$ cat config.mk
export PLATFORM = asap7
export DESIGN_NAME = signal_monitor
export DESIGN_NICKNAME = d
export VERILOG_FILES = /design/src/rtl/signal_pkg.sv /design/src/rtl/signal_side_tracker.sv /design/src/rtl/signal_monitor.sv
export SDC_FILE = /design/constraint.sdc
export NUM_CORES = 1
export LEC_CHECK = 0
export ABC_AREA = 1
export BUFFER_PORTS_ARGS = -buffer_cell BUFx2_ASAP7_75t_R
export CAP_MARGIN = 40
export CORE_UTILIZATION = 55
export CORNER = TC
export DETAILED_ROUTE_END_ITERATION = 8
export MAX_ROUTING_LAYER = M5
export PLACE_DENSITY = 0.78
export SLEW_MARGIN = 20
export SYNTH_ARGS = -nofsm -noshare
export SYNTH_HDL_FRONTEND = slang
export SYNTH_SLANG_ARGS = --single-unit
$ cat constraint.sdc
# times in ps, capacitances in fF
create_clock -name clock -period 310 [get_ports clock]
set_input_delay 31 -clock clock [delete_from_list [all_inputs] [get_ports clock]]
set_output_delay 31 -clock clock [all_outputs]
set_load 2 [all_outputs]
$ cat src/rtl/signal_pkg.sv
// Shared light encoding and fault codes for the signal controller and its
// conflict monitor.
package signal_pkg;

   typedef logic [1:0] light_t;

   localparam light_t RED     = 2'd0;
   localparam light_t YELLOW  = 2'd1;
   localparam light_t GREEN   = 2'd2;
   localparam light_t INVALID = 2'd3;

   // Listed in recording priority: lower value wins when several coincide.
   typedef enum logic [2:0] {
      NONE         = 3'd0,
      BAD_CODE     = 3'd1,
      CONFLICT     = 3'd2,
      BAD_SEQ      = 3'd3,
      SHORT_YELLOW = 3'd4,
      SHORT_CLEAR  = 3'd5,
      STUCK_YELLOW = 3'd6
   } fault_t;

   // Only G->Y, Y->R, R->G (or no change) are legal lamp transitions.
   function automatic logic is_bad_seq(light_t prev, light_t cur);
      return ((prev == GREEN)  && (cur == RED))    ||
             ((prev == YELLOW) && (cur == GREEN))  ||
             ((prev == RED)    && (cur == YELLOW));
   endfunction

endpackage

$ cat src/rtl/signal_side_tracker.sv
// Per-side observer: remembers the previous lamp code and how long the side
// has shown YELLOW, and flags every per-side rule violation for this sample.
module signal_side_tracker
   import signal_pkg::*;
#(
   parameter int MIN_YELLOW = 3,
   parameter int MAX_YELLOW = 8
) (
   input  logic       clock,
   input  logic       clear_n,
   input  logic [1:0] code,
   output logic       bad_code,
   output logic       bad_seq,
   output logic       short_yellow,
   output logic       stuck_yellow,
   output logic       red_to_green,
   output logic       not_red
);

   localparam int DW = $clog2(MAX_YELLOW + 1);
   localparam logic [DW-1:0] DWELL_MAX = DW'(MAX_YELLOW);
   localparam logic [DW-1:0] DWELL_MIN = DW'(MIN_YELLOW);

   light_t          prev_q;
   logic [DW-1:0]   dwell_q;
   logic [DW-1:0]   dwell_d;

   // Yellow dwell: count consecutive YELLOW samples, saturating at MAX_YELLOW.
   always_comb begin
      dwell_d = '0;
      if (code == YELLOW) begin
         if (prev_q != YELLOW)          dwell_d = DW'(1);
         else if (dwell_q == DWELL_MAX) dwell_d = dwell_q;
         else                           dwell_d = dwell_q + 1'b1;
      end
   end

   // Previous code starts as RED so the first RED->GREEN after reset is legal.
   always_ff @(posedge clock or negedge clear_n) begin
      if (!clear_n) begin
         prev_q  <= RED;
         dwell_q <= '0;
      end else begin
         // NOTE: non-blocking so every register samples pre-edge values.
         prev_q  <= code;
         dwell_q <= dwell_d;
      end
   end

   assign bad_code     = (code == INVALID);
   assign bad_seq      = is_bad_seq(prev_q, code);
   assign short_yellow = (prev_q == YELLOW) && (code == RED)    && (dwell_q <  DWELL_MIN);
   assign stuck_yellow = (prev_q == YELLOW) && (code == YELLOW) && (dwell_q >= DWELL_MAX);
   assign red_to_green = (prev_q == RED)    && (code == GREEN);
   assign not_red      = (code != RED);

endmodule

$ cat src/rtl/signal_monitor.sv
// Conflict monitor: watches both lamp codes every clock, latches the first
// violation and drives a flash signal for the fail-safe red-flash driver.
module signal_monitor
   import signal_pkg::*;
#(
   parameter int MIN_YELLOW = 3,
   parameter int MAX_YELLOW = 8,
   parameter int MIN_CLEAR  = 2,
   parameter int FLASH_HALF = 4
) (
   input  logic       clock,
   input  logic       clear_n,
   input  logic [1:0] hwy,
   input  logic [1:0] cntry,
   input  logic       ack,
   output logic       fault,
   output logic [2:0] fault_code,
   output logic       flash
);

   localparam int AW = $clog2(MIN_CLEAR + 1);
   localparam int FW = $clog2(FLASH_HALF + 1);
   localparam logic [AW-1:0] CLEAR_SAT  = AW'(MIN_CLEAR);
   localparam logic [FW-1:0] FLASH_LAST = FW'(FLASH_HALF - 1);

   logic h_bad_code, h_bad_seq, h_short_y, h_stuck_y, h_r2g, h_not_red;
   logic c_bad_code, c_bad_seq, c_short_y, c_stuck_y, c_r2g, c_not_red;

   signal_side_tracker #(.MIN_YELLOW(MIN_YELLOW), .MAX_YELLOW(MAX_YELLOW)) u_hwy (
      .clock        (clock),
      .clear_n      (clear_n),
      .code         (hwy),
      .bad_code     (h_bad_code),
      .bad_seq      (h_bad_seq),
      .short_yellow (h_short_y),
      .stuck_yellow (h_stuck_y),
      .red_to_green (h_r2g),
      .not_red      (h_not_red)
   );

   signal_side_tracker #(.MIN_YELLOW(MIN_YELLOW), .MAX_YELLOW(MAX_YELLOW)) u_cntry (
      .clock        (clock),
      .clear_n      (clear_n),
      .code         (cntry),
      .bad_code     (c_bad_code),
      .bad_seq      (c_bad_seq),
      .short_yellow (c_short_y),
      .stuck_yellow (c_stuck_y),
      .red_to_green (c_r2g),
      .not_red      (c_not_red)
   );

   logic            both_red;
   logic [AW-1:0]   allred_q, allred_d;
   fault_t          viol;
   logic            fault_q, fault_d;
   fault_t          code_q, code_d;
   logic            flash_q, flash_d;
   logic [FW-1:0]   fcnt_q, fcnt_d;

   assign both_red = !h_not_red && !c_not_red;

   // All-red clearance counter, saturating at MIN_CLEAR.
   always_comb begin
      allred_d = '0;
      if (both_red) allred_d = (allred_q == CLEAR_SAT) ? allred_q : allred_q + 1'b1;
   end

   // Priority encode: only the most severe violation of this sample is kept.
   always_comb begin
      // NOTE: default first so no path leaves viol unassigned (no latch).
      viol = NONE;
      if (h_bad_code || c_bad_code)                   viol = BAD_CODE;
      else if (h_not_red && c_not_red)                viol = CONFLICT;
      else if (h_bad_seq || c_bad_seq)                viol = BAD_SEQ;
      else if (h_short_y || c_short_y)                viol = SHORT_YELLOW;
      else if ((h_r2g || c_r2g) && (allred_q < CLEAR_SAT)) viol = SHORT_CLEAR;
      else if (h_stuck_y || c_stuck_y)                viol = STUCK_YELLOW;
   end

   // Fault latch and flash generator: first fault sticks until a clean acked all-red.
   always_comb begin
      fault_d = fault_q;
      code_d  = code_q;
      flash_d = flash_q;
      fcnt_d  = fcnt_q;
      if (!fault_q) begin
         if (viol != NONE) begin
            fault_d = 1'b1;
            code_d  = viol;
            flash_d = 1'b1;
            fcnt_d  = '0;
         end
      end else if ((viol == NONE) && ack && both_red) begin
         fault_d = 1'b0;
         code_d  = NONE;
         flash_d = 1'b0;
         fcnt_d  = '0;
      end else if (fcnt_q == FLASH_LAST) begin
         fcnt_d  = '0;
         flash_d = ~flash_q;
      end else begin
         fcnt_d  = fcnt_q + 1'b1;
      end
   end

   // State registers; the clearance counter starts saturated.
   always_ff @(posedge clock or negedge clear_n) begin
      if (!clear_n) begin
         allred_q <= CLEAR_SAT;
         fault_q  <= 1'b0;
         code_q   <= NONE;
         flash_q  <= 1'b0;
         fcnt_q   <= '0;
      end else begin
         allred_q <= allred_d;
         fault_q  <= fault_d;
         code_q   <= code_d;
         flash_q  <= flash_d;
         fcnt_q   <= fcnt_d;
      end
   end

   assign fault      = fault_q;
   assign fault_code = code_q;
   assign flash      = flash_q;

endmodule

$ cat asap7_excerpts/config.mk
# Excerpt of asap7/config.mk
# A value set with ?= is a default, which the design's own settings replace.
export DONT_USE_CELLS          = *x1p*_ASAP7* *xp*_ASAP7*
export DONT_USE_CELLS          += SDF* ICG*
export IO_PLACER_H             ?= M4
export IO_PLACER_V             ?= M5
export MIN_ROUTING_LAYER       ?= M2
export MIN_CLK_ROUTING_LAYER   ?= M4
export MAX_ROUTING_LAYER       ?= M7
$ cat asap7_excerpts/tech.lef
# Excerpt of asap7/lef/asap7_tech_1x_201209.lef
LAYER M2
  TYPE ROUTING ;
  DIRECTION HORIZONTAL ;
  WIDTH 0.018 ;
  PITCH 0.045 0.036 ;
END M2
LAYER M3
  TYPE ROUTING ;
  DIRECTION VERTICAL ;
  PITCH 0.036 ;
  WIDTH 0.018 ;
END M3
LAYER M4
  TYPE ROUTING ;
  DIRECTION HORIZONTAL ;
  PITCH 0.048 ;
  WIDTH 0.024 ;
END M4
LAYER M5
  TYPE ROUTING ;
  DIRECTION VERTICAL ;
  PITCH 0.048 ;
  WIDTH 0.024 ;
END M5
LAYER M6
  TYPE ROUTING ;
  DIRECTION HORIZONTAL ;
  PITCH 0.064 ;
  WIDTH 0.032 ;
END M6
LAYER M7
  TYPE ROUTING ;
  DIRECTION VERTICAL ;
  PITCH 0.064 ;
  WIDTH 0.032 ;
  TYPE ROUTING ;
  DIRECTION VERTICAL ;
END M7
# Excerpt of asap7/lef/asap7sc7p5t_28_R_1x_220121a.lef
SITE asap7sc7p5t
  CLASS CORE ;
  SIZE 0.054 BY 0.270 ;
END asap7sc7p5t
$ cat asap7_excerpts/setRC.tcl
# Excerpt of asap7/setRC.tcl
# kohm/um and fF/um, for estimates until the routed wires are extracted.
set_layer_rc -layer M2 -resistance 4.62311E-02 -capacitance 1.84542E-01
set_layer_rc -layer M3 -resistance 3.63251E-02 -capacitance 1.53955E-01
set_layer_rc -layer M4 -resistance 2.03083E-02 -capacitance 1.89434E-01
set_layer_rc -layer M5 -resistance 1.93005E-02 -capacitance 1.71593E-01
set_layer_rc -layer M6 -resistance 1.18619E-02 -capacitance 1.76146E-01
set_layer_rc -layer M7 -resistance 1.25311E-02 -capacitance 1.47030E-01
set_wire_rc -signal -resistance 3.23151E-02 -capacitance 1.73323E-01
set_wire_rc -clock -resistance 5.13971E-02 -capacitance 1.44549E-01
$ cat asap7_excerpts/cells.lib
/* Excerpt of the cell library that the flow read, with its values unchanged. It holds, for a
   selection of cell families, the type with the most instances after synthesis of run 1. It also
   covers part of the worst setup path after layout of run 1. Some of that path's arcs have their
   delay table, with only the index points near the path's slews and loads. The other tables are
   samples, cut to their first index points. Units and nominal conditions, the same in each file,
   are given once. Other cells, attributes and tables are omitted. */
/* asap7/lib/NLDM/asap7sc7p5t_INVBUF_RVT_TT_nldm_220122.lib.gz */
library (asap7sc7p5t_INVBUF_RVT_TT_nldm_211120) {
  delay_model : table_lookup;
  capacitive_load_unit (1,ff);
  leakage_power_unit : "1pW";
  time_unit : "1ps";
  voltage_unit : "1V";
  nom_temperature : 25;
  nom_voltage : 0.7;
  operating_conditions (PVT_0P7V_25C) {
    process : 1;
    temperature : 25;
    voltage : 0.7;
  }
  lu_table_template (delay_template_7x7_x1) {
    variable_1 : input_net_transition;
    variable_2 : total_output_net_capacitance;
  }
  cell (BUFx3_ASAP7_75t_R) {
    area : 0.08748;
    pin (Y) {
      direction : output;
      function : "A";
      timing () {
        related_pin : "A";
        timing_sense : positive_unate;
        timing_type : combinational;
        cell_fall (delay_template_7x7_x1) {
          index_1 ("40, 80, 160");
          index_2 ("1.44, 2.88, 5.76");
          values ( \
            "28.2286, 30.5576, 34.4179", \
            "36.802, 39.3076, 43.3931", \
            "48.5232, 51.374, 55.7983" \
          );
        }
      }
    }
    pin (A) {
      direction : input;
      capacitance : 0.62959;
    }
  }
  cell (INVx1_ASAP7_75t_R) {
    area : 0.04374;
    leakage_power () {
      value : 51.1588;
    }
    pin (Y) {
      direction : output;
      function : "!A";
    }
    pin (A) {
      direction : input;
      capacitance : 0.619928;
    }
  }
  cell (INVx3_ASAP7_75t_R) {
    area : 0.0729;
    pin (Y) {
      direction : output;
      function : "!A";
      timing () {
        related_pin : "A";
        timing_sense : negative_unate;
        timing_type : combinational;
        cell_rise (delay_template_7x7_x1) {
          index_1 ("20, 40");
          index_2 ("2.88, 5.76, 11.52");
          values ( \
            "12.6132, 17.0909, 24.6852", \
            "17.0825, 23.2044, 32.3012" \
          );
        }
      }
    }
    pin (A) {
      direction : input;
      capacitance : 1.76686;
    }
  }
}
/* asap7/lib/NLDM/asap7sc7p5t_SEQ_RVT_TT_nldm_220123.lib */
library (asap7sc7p5t_SEQ_RVT_TT_nldm_220123) {
  lu_table_template (delay_template_7x7) {
    variable_1 : input_net_transition;
    variable_2 : total_output_net_capacitance;
  }
  power_lut_template (passive_power_template_7x1) {
    variable_1 : input_transition_time;
  }
  cell (DFFASRHQNx1_ASAP7_75t_R) {
    area : 0.37908;
    leakage_power () {
      value : 288.555;
    }
    pin (QN) {
      direction : output;
      function : "IQN";
      timing () {
        related_pin : "CLK";
        timing_sense : non_unate;
        timing_type : rising_edge;
        cell_fall (delay_template_7x7) {
          index_1 ("20, 40, 80");
          index_2 ("2.88, 5.76");
          values ( \
            "72.3062, 85.7377", \
            "77.9739, 91.4094", \
            "86.1947, 99.6339" \
          );
        }
      }
    }
    pin (CLK) {
      direction : input;
      capacitance : 0.462899;
      internal_power () {
        when : "(!D * !RESETN * !SETN * !QN)";
        rise_power (passive_power_template_7x1) {
          index_1 ("5, 10");
          values ( \
            "0.267014, 0.264108" \
          );
        }
      }
    }
    pin (D) {
      direction : input;
      capacitance : 0.561679;
    }
    pin (RESETN) {
      direction : input;
      capacitance : 0.73979;
    }
    pin (SETN) {
      direction : input;
      capacitance : 1.07945;
    }
    ff (IQN,IQNN) {
      clear : "!SETN";
      clocked_on : "CLK";
      next_state : "!D";
      preset : "!RESETN";
    }
  }
}
/* asap7/lib/NLDM/asap7sc7p5t_SIMPLE_RVT_TT_nldm_211120.lib.gz */
library (asap7sc7p5t_SIMPLE_RVT_TT_nldm_211120) {
  lu_table_template (delay_template_7x7_x1) {
    variable_1 : input_net_transition;
    variable_2 : total_output_net_capacitance;
  }
  cell (AND2x4_ASAP7_75t_R) {
    area : 0.1458;
    pin (Y) {
      direction : output;
      function : "(A * B)";
      timing () {
        related_pin : "B";
        timing_sense : positive_unate;
        timing_type : combinational;
        cell_fall (delay_template_7x7_x1) {
          index_1 ("10, 20");
          index_2 ("2.88, 5.76");
          values ( \
            "19.9531, 23.0185", \
            "23.5853, 26.6441" \
          );
        }
      }
    }
    pin (A) {
      direction : input;
      capacitance : 1.02282;
    }
    pin (B) {
      direction : input;
      capacitance : 0.986417;
    }
  }
  cell (NAND2x1_ASAP7_75t_R) {
    area : 0.08748;
    leakage_power () {
      value : 91.2355;
    }
    pin (Y) {
      direction : output;
      function : "(!A) + (!B)";
      timing () {
        related_pin : "B";
        timing_sense : negative_unate;
        timing_type : combinational;
        cell_rise (delay_template_7x7_x1) {
          index_1 ("10, 20, 40");
          index_2 ("0.72, 1.44");
          values ( \
            "10.162, 13.1686", \
            "13.3084, 16.7799", \
            "17.7759, 22.5123" \
          );
        }
      }
    }
    pin (A) {
      direction : input;
      capacitance : 0.990183;
    }
    pin (B) {
      direction : input;
      capacitance : 0.990331;
    }
  }
  cell (NOR3x2_ASAP7_75t_R) {
    area : 0.2916;
    pin (Y) {
      direction : output;
      function : "(!A * !B * !C)";
      timing () {
        related_pin : "B";
        timing_sense : negative_unate;
        timing_type : combinational;
        cell_fall (delay_template_7x7_x1) {
          index_1 ("10, 20");
          index_2 ("2.88, 5.76");
          values ( \
            "14.8671, 19.7299", \
            "18.2347, 23.1559" \
          );
        }
      }
    }
    pin (A) {
      direction : input;
      capacitance : 2.66285;
    }
    pin (B) {
      direction : input;
      capacitance : 2.60414;
    }
    pin (C) {
      direction : input;
      capacitance : 2.40228;
    }
  }
}
# == After elaboration in Yosys (flattened, before gate mapping) ==
# Cells that the tools add are included.
# classes
add_sub_neg,4
magnitude_cmp,5
eq_ne,21
mux,28
bitwise_logic,1
reduce_logical,43
# op_table
cell,n
$mux W3,13
$mux W4,6
$logic_and A1 B1 Y1,21
$eq A2 B2 Y1 const B,7
$logic_or A1 B1 Y1,9
$add A4 B1 Y4 const B,2
$eq A2 B1 Y1 const B,4
$eq A4 B4 Y1 const B,2
$ge A4 B4 Y1 const B,2
$logic_not A2 Y1,4
$lt A4 B2 Y1 const B,2
$mux W1,7
$ne A2 B1 Y1 const B,3
$ne A3 B3 Y1 const B,2
$reduce_bool A2 Y1,3
$mux W2,2
$reduce_and A2 Y1,2
$add A3 B1 Y3 const B,1
$eq A3 B2 Y1 const B,1
$logic_not A3 Y1,1
$ne A3 B1 Y1 const B,1
$reduce_bool A3 Y1,1
$add A2 B1 Y2 const B,1
$logic_not A1 Y1,2
3 further kinds,3
# word_totals
ff_bits,22
in_bits,7
elab_cells,111

# == Longest topological paths before layout ==
# Gate-level depths: netlist of run 1.
# depth
ltp_word,15
ltp_mapped,13
mapped_depth_nobuf,13

# == Hierarchy ==
# A second synthesis of run 1 with hierarchy kept.
# hier_totals
cells_unflattened,149
hier_area_um2,21.228
# modules_own_cells
module,n_inst,cells_per_inst,area_per_inst_um2,seq_area_each_um2
signal_monitor,1,67,9.317,3.791
signal_side_tracker at u_hwy,1,41,5.963,2.274
signal_side_tracker at u_cntry,1,41,5.949,2.274

# == Worst setup path before layout of run 1 ==
# OpenSTA, ideal clock, no wires.
# synth_timing
kind,register -> register
start,reg u_cntry.prev_q[0]
end,reg fcnt_q[1]
setup_ps,22.1
arrival_ps,300.6
t_required_ps,287.9
slack_ps,-12.8
path_stages_with_launch,14
synth_period_minus_slack_ps,322.8
path_cell_list,DFFASRHQNx1 > INVx3 > NAND2x2 > NOR2x2 > INVx2 > OAI21x1 > INVx3 > NAND2x2 > NOR2x2 > NAND2x2 > OAI21x1 > NAND2x2 > OAI21x1 > NOR2x1
# synth_via
elab_chain_cells,15
word_cells_on_any_way,31
classes_between,eq/ne (2); mux (8); reduce/logical (21)
# synth_lines
element,line,text
start: declaration,signal_side_tracker.sv:24,light_t prev_q;
start signal: assignment,signal_side_tracker.sv:45,prev_q <= code;
$eq A2 B1 Y1,"signal_pkg.sv:26, signal_side_tracker.sv:52, signal_side_tracker.sv:53",
$logic_and A1 B1 Y1 (2 in series),signal_side_tracker.sv:53,assign stuck_yellow = (prev_q == YELLOW) && (code == YELLOW) && (dwell_q >= DWELL_MAX);
$logic_or A1 B1 Y1,signal_monitor.sv:78,else if (h_stuck_y || c_stuck_y) viol = STUCK_YELLOW;
$mux W3,signal_monitor.sv:78,
$mux W3,signal_monitor.sv:77,else if ((h_r2g || c_r2g) && (allred_q < CLEAR_SAT)) viol = SHORT_CLEAR;
$mux W3,signal_monitor.sv:76,else if (h_short_y || c_short_y) viol = SHORT_YELLOW;
$mux W3 *,signal_monitor.sv:75,else if (h_bad_seq || c_bad_seq) viol = BAD_SEQ;
$mux W3 *,signal_monitor.sv:74,else if (h_not_red && c_not_red) viol = CONFLICT;
$mux W3 *,signal_monitor.sv:73,if (h_bad_code || c_bad_code) viol = BAD_CODE;
$logic_not A3 Y1,signal_monitor.sv:94,end else if ((viol == NONE) && ack && both_red) begin
$logic_and A1 B1 Y1 (2 in series),signal_monitor.sv:94,
$mux W3,signal_monitor.sv:94,
$mux W3,signal_monitor.sv:87,if (!fault_q) begin
end signal: assignment,signal_monitor.sv:120,fcnt_q <= fcnt_d;
end: declaration,signal_monitor.sv:59,"logic [FW-1:0] fcnt_q, fcnt_d;"
# Mark *: on every way between the ends. The rest lies on a longest branch, timed or not.
# A chain may end at the register's enable or synchronous reset.

# == Worst setup path after layout of run 1 ==
# layout_timing
start,reg u_hwy.prev_q[0]
end,reg fcnt_q[1]
# layout_via
elab_chain_cells,15
word_cells_on_any_way,31
classes_between,eq/ne (2); mux (8); reduce/logical (21)
# layout_lines
element,line
start: declaration,signal_side_tracker.sv:24
start signal: assignment,signal_side_tracker.sv:45
$eq A2 B1 Y1,"signal_pkg.sv:26, signal_side_tracker.sv:52, signal_side_tracker.sv:53"
$logic_and A1 B1 Y1 (2 in series),signal_side_tracker.sv:53
$logic_or A1 B1 Y1,signal_monitor.sv:78
$mux W3,signal_monitor.sv:78
$mux W3,signal_monitor.sv:77
$mux W3,signal_monitor.sv:76
$mux W3 *,signal_monitor.sv:75
$mux W3 *,signal_monitor.sv:74
$mux W3 *,signal_monitor.sv:73
$logic_not A3 Y1,signal_monitor.sv:94
$logic_and A1 B1 Y1 (2 in series),signal_monitor.sv:94
$mux W3,signal_monitor.sv:94
$mux W3,signal_monitor.sv:87
# Marked as above.

# == Use of the excerpt's cells after synthesis of run 1 ==
# synth_cells_by_type
cell_type,n,total_area_um2
NAND2x1,31,2.712
DFFASRHQNx1,22,8.340
INVx1,21,0.919
INVx3,8,0.583
NOR3x2,1,0.292
types not in the excerpt (21),102,11.489
total,185,24.334

# == Cell delays on the worst setup path of the routed design of run 1 ==
# With extracted wires. A load is pins plus wire; the timer also models wire resistance, so a delay can differ from the table's value at that load.
# layout_path_start
kind,register -> register
launch_clock_arrival_ps,49.7
# layout_path_arcs
cell_type,pins,edges,input_wire_delay_ps,input_transition_ps,fanout,load_cap_fF,arc_delay_ps,t_out_ps
DFFASRHQNx1,CLK->QN,rise->fall,0.0,41.3,4,3.19,79.6,129.2
BUFx3,A->Y,fall->fall,0.2,40.8,1,2.28,29.6,159.0
NOR2x2,A->Y,fall->rise,0.3,11.2,4,4.98,18.1,177.4
NAND2x2,A->Y,rise->fall,0.5,27.0,1,2.09,12.6,190.5
NAND2x2,B->Y,fall->rise,0.2,15.6,1,2.59,14.6,205.3
NOR3x2,B->Y,rise->fall,0.2,19.6,2,3.07,18.4,223.9
NAND2x2,B->Y,fall->rise,0.2,21.8,3,4.09,19.8,243.9
INVx2,A->Y,rise->fall,0.3,29.2,2,1.64,11.5,255.7
NAND2x1,B->Y,fall->rise,0.1,12.5,1,1.36,13.7,269.4
NOR3x1,A->Y,rise->fall,0.1,20.5,2,3.05,21.7,291.3
INVx3,A->Y,fall->rise,0.2,34.5,3,5.57,21.0,312.4
NAND2x2,B->Y,rise->fall,0.3,25.1,3,2.83,14.0,326.8
AND2x4,B->Y,fall->fall,0.3,16.3,1,1.22,20.5,347.6
NOR2x1,A->Y,fall->rise,0.1,8.0,1,0.63,10.1,357.8
# layout_path_end
arrival_ps,357.8
t_required_ps,347.4
slack_ps,-10.4

==> metrics.md, run 1 <==
| Metric | Value |
|---|---|
| Clock skew | 4.87 ps |
| Syn Area/Cell | 0.132 um^2 |
| H-tree levels | 1 |
| Post-layout min period | 320 ps |
| Sw Ratio | 0.401 |
| GRT Total Usage | 0.0856 |
| Crit-path max FO | 4 |
| Internal Dissipation | 0.117 mW |
| Vias | 1631 |
| NetSw | 0.0787 mW |
| Final core occ | 0.747 |
| Worst EP arrival | 358 ps |
| Power consumption | 0.196 mW |
| Top cells by area, synth | DFFASRHQNx1 34%, NAND2x1 11%, NAND2x2 8.4% |
| CTS tree | built |
| Hold WC Path Type | primary input to async pin |
| Worst skew pair latency | 50 ps |
| Failing checks | negative setup slack |
| Fin crit share | 1.03 |
| Yosys top cell by area | DFFASRHQNx1 |
| Die Wd | 8.65 um |
| RSZ-0062 raised after global routing | yes |
| CTS Buffer Depth | 2 |
| Global route overflow | 0 |
| M4 wire len | 18 um |
| WL M2 | 145 um |
| Yosys reg bits | 22 |
| Max Clk Rate | 3.12 GHz |
| N_diodes | 0 |
| DR pass1 iterations | 3 |
| Clock share of power | 0.197 |
| Data required time of the worst path | 347 ps |
| IO Count | 12 |
| Setup violators final | 3 |
| Cts bufs inserted | 3 |
| Worst setup SP type | flip-flop |
| Core Footprint | 42.7 um^2 |
| FP Rows | 24 |
| Clock root buffer | BUFx2 |
| Ys Warns | 1 |
| Slew margin rel. | 0.692 |
| Fill count | 250 |
| Clock sink total | 22 |
| HPWL after detailed placement | 319 um |
| Fin cells | 312 |
| Vias per cell | 5.23 |
| Slew Limit Fails | 0 |
| Pin count of the biggest net entering global routing | 23 |
| Flop pwr share | 0.391 |
| Vias in the first global route | 1534 |
| Leak Pwr | 25.6 nW |
| PortBufs | 11 |
| Setup TNS | -29.4 ps |
| Max-cap violation count | 0 |
| Status | finished, violations left |
| CTS clk-pin slew, worst paths | 41 ps |
| Combinational Power Share | 0.412 |
| Crit. End Element | flip-flop |
| Final ANT Viol Nets | 0 |
| Drt drc | 0 |
| Die area | 74.8 um^2 |
| Syn Inst Count | 185 |
| Share of cells above drive strength 1 | 0.428 |
| # nets final | 272 |
| First-pass GRT wire length | 641 um |
| M3 routed WL | 213 um |
| GPL Wtd Cong | 0.531 |
| Post-Route WL | 384 um |
| Netlist area before placement | 24.3 um^2 |
| Peak supply drop | 1640 uV |
| Initial core utilization | 0.570 |
| Placed Cells | 296 |
| Hold_ws | 1.07 ps |
| Tightest Pin Transition | 98.4 ps |
| Area share of the largest cell type after synthesis | 0.343 |
| Pwr per Cell Area | 6150 nW/um^2 |
| Yosys cell types | 26 |
| Final Hold Fails | 0 |
| Chip Height | 8.65 um |
| DR WL/cell | 1.23 um |
| Initial DRC Count | 15 |
| Worst Slack Setup Final | -10.4 ps |
| Critical path class | flip-flop to flip-flop |
| Register area share after synthesis | 0.343 |
| Syn-to-layout area delta | 31.1% |
## metrics by stage
step | setup WS [ps] | instance area, um^2
2_1_floorplan | -12.8 | 25.3
3_3_place_gp | -11.7 | 30.3
3_5_place_dp | -19.1 | 30.3
4_1_cts | -10.0 | 31.4
5_1_grt | -25.0 | 31.9
6_report | -10.4 | 31.9
## registers in the layout (all words and copies together) (netlist names)
signal	count
allred_q	2
fault	1
fault_code	3
fcnt_q	3
flash	1
u_cntry.dwell_q	4
u_cntry.prev_q	2
u_hwy.dwell_q	4
u_hwy.prev_q	2
## kinds of logic (layout without fill, tap and decap cells)
family,Yosys count,count (layout),synth area share
AO/OA/AOI/OAI,24,24,0.120
XOR/XNOR,1,1,0.00659
buffers and inverters,35,93,0.0773
flip-flops,22,22,0.343
other,1,22,0.00180
AND/OR/NAND/NOR,102,102,0.452
## power groups by stage
| stage | clock network, mW | registers [mW] | logic [mW] |
|---|---|---|---|
| after floorplan | 0 | 0.0792 | 0.0522 |
| after global placement | 0 | 0.0784 | 0.0733 |
| after detailed placement | 0 | 0.0787 | 0.0743 |
| after CTS | 0.0398 | 0.0762 | 0.0774 |
| after global routing | 0.0417 | 0.0773 | 0.0844 |
| final | 0.0386 | 0.0767 | 0.0809 |
## path summary, 6_finish.rpt
kind | slack, ps | endpoint | depth (start not counted) | from
max in group asynchronous | 255 | allred_q[1] | 2 | clear_n
min reg2reg | 54 | fault_code[0] | 1 | fault_code[0]
min in group clock | 4 | u_cntry.prev_q[1] | 2 | cntry[1]
max | -10 | fcnt_q[1] | 13 | u_hwy.prev_q[0]
min | 1 | fcnt_q[2] | 2 | clear_n
max reg2reg | -10 | fcnt_q[1] | 13 | u_hwy.prev_q[0]
## worst max-delay path: stages (launching register included)
cell,delay [ps]
DFFASRHQNx1,80
BUFx3,30
NOR2x2,18
NAND2x2,13
NAND2x2,15
NOR3x2,18
NAND2x2,20
INVx2,12
NAND2x1,14
NOR3x1,22
INVx3,21
NAND2x2,14
AND2x4,20
NOR2x1,10
## cells in the mapped netlist (all sizes together)
cell,instances
XOR2,1
AOI211,2
NAND2,45
OR3,1
AO21,3
AND3,9
OAI22,3
AO22,1
AND5,2
NOR3,3
INV,35
AND2,8
TIEHI,1
NOR2,32
NAND3,2
OA21,3
OAI21,7
AOI21,4
DFFASRHQN,22
AOI22,1
## layer usage
layer,GRT usage,share of wire,vias to the layer above
M5,0.0182,0.016,0
M3,0.145,0.55,40
M2,0.138,0.38,878
M1,-,-,705
M7,-,0,-
M4,0.0158,0.047,8
M6,-,0,0
## cells in the final DEF (no fill, tap or decap), types with 5 or more instances in the layout
master,instances
AND2x2,7
AND3x1,9
BUFx2,19
BUFx3,33
BUFx6f,5
DFFASRHQNx1,22
INVx1,21
INVx2,5
INVx3,9
NAND2x1,29
NAND2x2,16
NOR2x1,20
NOR2x2,12
OAI21x1,7
TIEHIx1,22
## layout make-up
type | instances | area (um^2) | area share
Timing Repair Buffer | 54 | 4.78 | 0.150
Clock inverter | 1 | 0.0729 | 0.00229
Tie cell | 22 | 0.962 | 0.0302
Tap cell | 48 | 1.40 | 0.0439
Sequential cell | 22 | 8.34 | 0.261
Inverter | 35 | 1.88 | 0.0590
Multi-Input combinational cell | 127 | 14.2 | 0.447
Clock buffer | 3 | 0.219 | 0.00686
## what timing repair did
action / CTS / global route
endpoints found under the hold margin: 24 / 1
gates resized for setup: 2 / 2
pin swaps: 6 / 11
hold buffers: 4 / 1
setup buffers: 4 / 3
setup endpoints to repair: 7 / 7
No activity file was read; power rests on OpenSTA's default activity.
==> run 2, diff against run 1 <==
--- a/config.mk
+++ b/config.mk
@@ -13,6 +13,7 @@
 export DETAILED_ROUTE_END_ITERATION = 8
 export MAX_ROUTING_LAYER = M5
 export PLACE_DENSITY = 0.78
+export REMOVE_ABC_BUFFERS = 1
 export SLEW_MARGIN = 20
 export SYNTH_ARGS = -nofsm -noshare
 export SYNTH_HDL_FRONTEND = slang
==> metrics.md, run 2 (synthesis gave the netlist of run 1 again) <==
| Metric | Value |
|---|---|
| Status | finished, violations left |
| Failing checks | negative setup slack |
| Critical path class | flip-flop to flip-flop |
| Worst EP arrival | 354 ps (-3 ps) |
| Final Hold Fails | 0 (unchanged) |
| Initial DRC Count | 4 (-11) |
| Reg-to-reg setup timing slack | -13 ps (-3 ps) |
| CP max stage delay | 66 ps (-13 ps) |
| Leak Pwr | 24.6 nW (-4.0%) |
| Reg2Reg Depth | 14 (+1) |
| H-tree levels | 1 (unchanged) |
| Hold EP | u_hwy.prev_q[1] |
| Fill count | 256 (+2.4%) |
| Pwr per Cell Area | 6000 nW/um^2 (-2.5%) |
| Data required time of the worst path | 341 ps (-6 ps) |
| Vias in the first global route | 1577 (+2.8%) |
| PortBufs | 11 (unchanged) |
| CTS clk-pin slew, worst paths | 36 ps (-5 ps) |
| Hold WC Path Type | primary input to flip-flop |
| Setup TNS | -35.0 ps (-5.59 ps) |
| First-pass GRT wire length | 657 um (+2.5%) |
| Worst skew pair latency | 48 ps (-2 ps) |
| IO Count | 12 (unchanged) |
| Post-layout min period | 323 ps (+2.78 ps) |
| CTS tree | built |
| Die area | 74.8 um^2 (unchanged) |
| Vias | 1612 (-1.2%) |
| Final ANT Viol Nets | 0 (unchanged) |
| Clock sink total | 22 (unchanged) |
| R2R Path Start | u_cntry.prev_q[0] |
| Hold depth | 2 |
| Global route overflow | 0 (unchanged) |
| Fin crit share | 1.04 (+0.00897) |
| Crit-path max FO | 5 (+1) |
| Slew margin rel. | 0.690 (-0.00286) |
| Pin count of the biggest net entering global routing | 23 (unchanged) |
| Crit. End Element | flip-flop |
| DR pass1 iterations | 4 (+1) |
| RSZ-0062 raised after global routing | yes |
| Max Clk Rate | 3.09 GHz (-0.86%) |
| Most frequent cells in the layout | 33 x BUFx3, 29 x NAND2x1, 22 x DFFASRHQNx1, 22 x TIEHIx1, 21 x INVx1 |
| Worst Hold Launch | hwy[1] |
| Cts bufs inserted | 3 (unchanged) |
| Cell mode on critical path | NAND2x1 |
| CTS Buffer Depth | 2 (unchanged) |
| Share of cells above drive strength 1 | 0.417 (-0.0110) |
| Biggest regs | u_cntry.dwell_q: 4 flops, u_hwy.dwell_q: 4 flops |
| Drt drc | 0 (unchanged) |
| Clock skew | 4.15 ps (-0.720 ps) |
| DR WL/cell | 1.23 um (+0.31%) |
| Peak supply drop | 1650 uV (+0.76%) |
| # nets final | 268 (-1.5%) |
| Chip Height | 8.65 um (unchanged) |
| GPL Wtd Cong | 0.527 (-0.62%) |
| Slew Limit Fails | 0 (unchanged) |
| Worst Slack Setup Final | -13.2 ps (-2.78 ps) |
| Max-cap violation count | 0 (unchanged) |
| Most common cell after layout, fill and taps aside | BUFx3 |
| Critical-path cell list | BUFx6f > AND2x2 > NAND2x1 > AOI21x1 > INVx1 > NOR2x1 > OAI21x1 > NAND2x1 > NOR3x1 > INVx3 > BUFx3 > OAI21x1 > NAND2x1 > NAND2x1 |
| Setup violators final | 3 (unchanged) |
| Core Footprint | 42.7 um^2 (unchanged) |
| FP Rows | 24 (unchanged) |
| Clock root buffer | BUFx2 |
| GRT Total Usage | 0.0866 (+0.00102) |
| Power consumption | 0.188 mW (-4.2%) |
| Die Wd | 8.65 um (unchanged) |
| Tightest Pin Transition | 99.4 ps (+0.914 ps) |
| Initial core utilization | 0.570 (unchanged) |
| Slowest CP cell | DFFASRHQNx1 |
| Post-Route WL | 379 um (-1.3%) |
| Vias per cell | 5.25 (+0.44%) |
| N_diodes | 0 (unchanged) |
| Syn-to-layout area delta | 28.8% |
| HPWL after detailed placement | 317 um (-0.72%) |
| Reg2reg end | flash |
| Worst setup SP type | flip-flop |
run 2: cell types whose count changed in the layout (fill, tap and decap cells not counted):
cell,before,now
BUFx6f,5,3
AND2x4,1,0
BUFx2,19,17
AND2x2,7,8
INVx3,9,8
run 2: worst max path at each step:
stage | slack (ps) | from | cells after the start | to
2_1_floorplan | -13 | u_cntry.prev_q[0] | 13 | fcnt_q[1]
3_3_place_gp | -13 | u_hwy.prev_q[0] | 13 | fcnt_q[1]
3_5_place_dp | -18 | u_hwy.prev_q[0] | 13 | fcnt_q[2]
4_1_cts | -16 | u_cntry.prev_q[0] | 14 | flash
5_1_grt | -26 | u_hwy.prev_q[0] | 13 | fcnt_q[1]
6_report | -13 | u_cntry.prev_q[0] | 14 | flash
run 2: report_power, final:
group          switching [mW]  leakage, nW  internal, mW
clock network          0.0249        0.205        0.0102
logic                  0.0440         20.8        0.0325
registers             0.00621         3.53        0.0701
run 2: layer usage:
metal / global-route usage / wire (um) / vias to the layer above / part of all wire
M1: - / - / 696 / -
M2: 0.137 / 137 / 866 / 0.36
M3: 0.155 / 213 / 45 / 0.56
M4: 0.0147 / 23 / 5 / 0.061
M5: 0.0114 / 4 / 0 / 0.011
M6: - / 0 / 0 / 0
M7: - / 0 / - / 0
run 2: critical path, delay by kind of cell (launching register included):
family / cells / cell delay, ps
flip-flops: 1 / 66
AO/OA/AOI/OAI: 3 / 48
buffers and inverters: 4 / 82
AND/OR/NAND/NOR: 7 / 110
run 2: final cells by class:
type                       instances  area [um^2]  area share
inverter                          35         1.88      0.0600
timing repair buffer              50         4.34       0.139
tap                               48         1.40      0.0447
tie                               22        0.962      0.0307
clock buffer                       3        0.219     0.00698
multi-input combinational        127         14.2       0.453
sequential                        22         8.34       0.266
run 2: what timing repair did:
item / in CTS / in global routing
hold endpoints to repair: 23 / 0
setup buffers: 5 / 1
pin swaps: 13 / 9
hold buffers: 3 / 0
setup endpoints to repair: 5 / 7
cloned: 0 / 0
gates resized for setup: 2 / 0
run 2: metrics by stage:
step	worst slack [ps]	utilization	instance area (um^2)	hold WS, ps	instances
after floorplan	-12.8	-	25.3	4.33	206
after global placement	-13.3	0.709	30.3	43.7	295
after detailed placement	-17.6	0.709	30.3	44.2	295
after CTS	-16.1	0.732	31.2	1.87	306
after global routing	-26.3	0.734	31.3	1.41	307
final	-13.2	0.734	31.3	3.24	307
==> run 3, diff against run 2 <==
--- a/config.mk
+++ b/config.mk
@@ -5,14 +5,13 @@
 export SDC_FILE = /design/constraint.sdc
 export NUM_CORES = 1
 export LEC_CHECK = 0
-export ABC_AREA = 1
 export BUFFER_PORTS_ARGS = -buffer_cell BUFx2_ASAP7_75t_R
 export CAP_MARGIN = 40
-export CORE_UTILIZATION = 55
+export CORE_UTILIZATION = 53
 export CORNER = TC
 export DETAILED_ROUTE_END_ITERATION = 8
 export MAX_ROUTING_LAYER = M5
-export PLACE_DENSITY = 0.78
+export PLACE_DENSITY = 0.77
 export REMOVE_ABC_BUFFERS = 1
 export SLEW_MARGIN = 20
 export SYNTH_ARGS = -nofsm -noshare
==> metrics.md, run 3 <==
| Metric | Value |
|---|---|
| Yosys top cell by area | DFFASRHQNx1 |
| Cts bufs inserted | 3 (unchanged) |
| Fin crit share | 1.04 (-0.00224) |
| Finished Cell Area | 23.3 um^2 (-26%) |
| Top cells by area, synth | DFFASRHQNx1 46%, INVx1 4.8%, AND3x1 4.3% |
| RSZ-0062 raised after global routing | yes |
| Global route overflow | 0 (unchanged) |
| Most frequent cells in the layout | 22 x DFFASRHQNx1, 22 x TIEHIx1, 20 x INVx1, 20 x BUFx3, 18 x BUFx2 |
| Worst skew pair latency | 47 ps (about the same) |
| Max Clk Rate | 3.10 GHz (+0.21%) |
| DR pass1 iterations | 3 (-1) |
| Slew margin rel. | 0.695 (+0.00530) |
| Critical-path cell list | AND2x2 > AO33x2 > AO221x1 > OR5x1 > BUFx3 > NOR2x2 > OA211x2 |
| Vias per cell | 5.80 (+11%) |
| Clock sink total | 22 (unchanged) |
| Vias in the first global route | 1318 (-16%) |
| Reg2Reg Depth | 7 (-7) |
| Biggest regs | u_cntry.dwell_q: 4 flops, u_hwy.dwell_q: 4 flops |
| Peak supply drop | 4330 uV (+160%) |
| Critical path class | flip-flop to flip-flop |
| Data required time of the worst path | 341 ps (about the same) |
| PortBufs | 11 (unchanged) |
| Initial core utilization | 0.553 (-0.0167) |
| Pwr per Cell Area | 7270 nW/um^2 (+21%) |
| Initial DRC Count | 38 (+34) |
| Slowest CP cell | DFFASRHQNx1 |
| Most frequent cell after synthesis | DFFASRHQNx1 |
| CTS clk-pin slew, worst paths | 36 ps (about the same) |
| GPL Wtd Cong | 0.539 (+2.1%) |
| FP Rows | 21 (-13%) |
| Fin cells | 223 (-27%) |
| Ys Warns | 1 (unchanged) |
| Leak Pwr | 16.7 nW (-32%) |
| Most frequent cells after synthesis | 22 x DFFASRHQNx1, 20 x INVx1, 9 x AND3x1 |
| Vias | 1294 (-20%) |
| Post-Route WL | 307 um (-19%) |
| Syn-to-layout area delta | 27.3% |
| Worst EP arrival | 354 ps (about the same) |
| Reg-to-reg setup timing slack | -13 ps (about the same) |
| # nets final | 190 (-29%) |
| Clock skew | 4.16 ps (+0.00647 ps) |
| Yosys reg bits | 22 (unchanged) |
| DR WL/cell | 1.38 um (+12%) |
| Crit-path max FO | 6 (+1) |
| GRT Total Usage | 0.0885 (+0.00184) |
| CTS tree | built |
| Drt drc | 0 (unchanged) |
| R2R Path Start | u_cntry.prev_q[1] |
| Slew Limit Fails | 0 (unchanged) |
| Placed inst area | 22.6 um^2 (-25%) |
| Syn Inst Count | 124 (-33%) |
| Async SR Flop Fraction | 1.00 (unchanged) |
| IO Count | 12 (unchanged) |
| Pin count of the biggest net entering global routing | 23 (unchanged) |
| Worst setup SP type | flip-flop |
| Worst Slack Setup Final | -12.5 ps (+0.693 ps) |
| Chip Height | 7.88 um (-9.0%) |
| Die area | 62.0 um^2 (-17%) |
| Clock root buffer | BUFx2 |
| H-tree levels | 1 (unchanged) |
| Hold depth | 2 (unchanged) |
| Hold WC Path Type | primary input to flip-flop |
| Area share of the largest cell type after synthesis | 0.456 (+0.113) |
| Die Wd | 7.88 um (-9.0%) |
| Post-layout min period | 323 ps (-0.693 ps) |
| Syn Area/Cell | 0.148 um^2 (+12%) |
| Worst Hold Launch | cntry[1] |
| Yosys cell types | 35 (+35%) |
| Netlist area before placement | 18.3 um^2 (-25%) |
| Final Hold Fails | 0 (unchanged) |
| Placed Cells | 215 (-27%) |
| Register area share after synthesis | 0.456 (+0.113) |
| Final ANT Viol Nets | 0 (unchanged) |
| N_diodes | 0 (unchanged) |
| Status | finished, violations left |
| Reg2reg end | fcnt_q[2] |
| HPWL after detailed placement | 245 um (-23%) |
| Failing checks | negative setup slack |
| Max-cap violation count | 0 (unchanged) |
| Ys flop type | DFFASRHQNx1 |
| CP max stage delay | 80 ps (+14 ps) |
| Crit. End Element | flip-flop |
| Setup violators final | 5 (+2) |
| Share of cells above drive strength 1 | 0.392 (-0.0247) |
| CTS Buffer Depth | 2 (unchanged) |
| Tightest Pin Transition | 97.7 ps (-1.69 ps) |
| Core Footprint | 33.1 um^2 (-23%) |
| Hold EP | u_cntry.prev_q[1] |
| First-pass GRT wire length | 541 um (-18%) |
-- run 3: changes by cell type in the layout (fill, tap and decap cells not counted), moves of 6 or more --
cell | previous run | this run
BUFx3 | 33 | 20
NOR2x2 | 12 | 2
NOR2x1 | 20 | 4
NAND2x2 | 16 | 0
NAND2x1 | 29 | 2
AND4x1 | 0 | 6
INVx3 | 8 | 0
-- run 3: through the flow --
stage	util	hold WS, ps	setup TNS, ps	power (mW)	worst slack, ps
global placement	0.684	45.0	-36.3	0.135	-10.5
finish	0.704	4.58	-42.4	0.169	-12.5
global route	0.704	2.44	-71.2	0.175	-19.6
floorplan	-	4.33	-105	0.119	-27.0
CTS	0.704	3.97	-44.1	0.170	-11.9
detailed placement	0.684	45.3	-58.9	0.136	-16.4
-- run 3: how the worst max path moves through the flow --
stage | from | end | slack (ps) | cells after the start
floorplan | u_cntry.prev_q[1] | fault_code[1] | -27 | 6
detailed placement | u_cntry.prev_q[1] | fcnt_q[2] | -16 | 7
finish | u_cntry.prev_q[1] | fcnt_q[2] | -13 | 7
global route | u_cntry.prev_q[1] | fcnt_q[2] | -20 | 7
CTS | u_cntry.prev_q[1] | fcnt_q[2] | -12 | 7
global placement | u_cntry.prev_q[1] | fcnt_q[2] | -10 | 7
-- run 3: power by group --
| group | switching [mW] | internal (mW) |
|---|---|---|
| clock network | 0.0241 | 0.0102 |
| registers | 0.00440 | 0.0689 |
| logic | 0.0285 | 0.0332 |
-- run 3: routing by layer --
layer	routed length [um]	global-route usage	vias to the layer above
M7	0	-	-
M6	0	-	0
M5	5	0.0166	0
M4	22	0.0174	6
M3	167	0.148	53
M2	112	0.146	708
M1	-	-	527
-- run 3: timing repair --
| action | CTS | global route |
|---|---|---|
| pin swaps | 5 | 3 |
| resized for setup | 2 | 0 |
| setup endpoints to repair | 6 | 7 |
| hold endpoints to repair | 24 | 0 |
| hold buffers | 4 | 0 |
| setup buffers | 1 | 0 |
-- run 3: kinds of logic (layout without fill, tap and decap cells) --
kind of cell,after synthesis,after routing,share of synthesized area
DFF,22,22,0.456
and+or+nand+nor,46,46,0.242
xor gates and xnor gates,6,6,0.0534
AOI/OAI and AO/OA,27,27,0.182
buffers and inverters,22,58,0.0637
other,1,22,0.00239
-- run 3: critical path, delay by kind of cell, from the launching register on --
kind	cells	cell delay [ps]
AOI/OAI and AO/OA	3	101
buffers and inverters	1	29
and+or+nand+nor	3	96
DFF	1	80
-- run 3: layout make-up --
cell class	count	area, um^2
clock buffer	3	0.219
fill	163	9.78
inverter	20	0.875
multi-input combinational	79	8.82
sequential	22	8.34
tap	42	1.22
tie	22	0.962
timing repair buffer	35	2.84
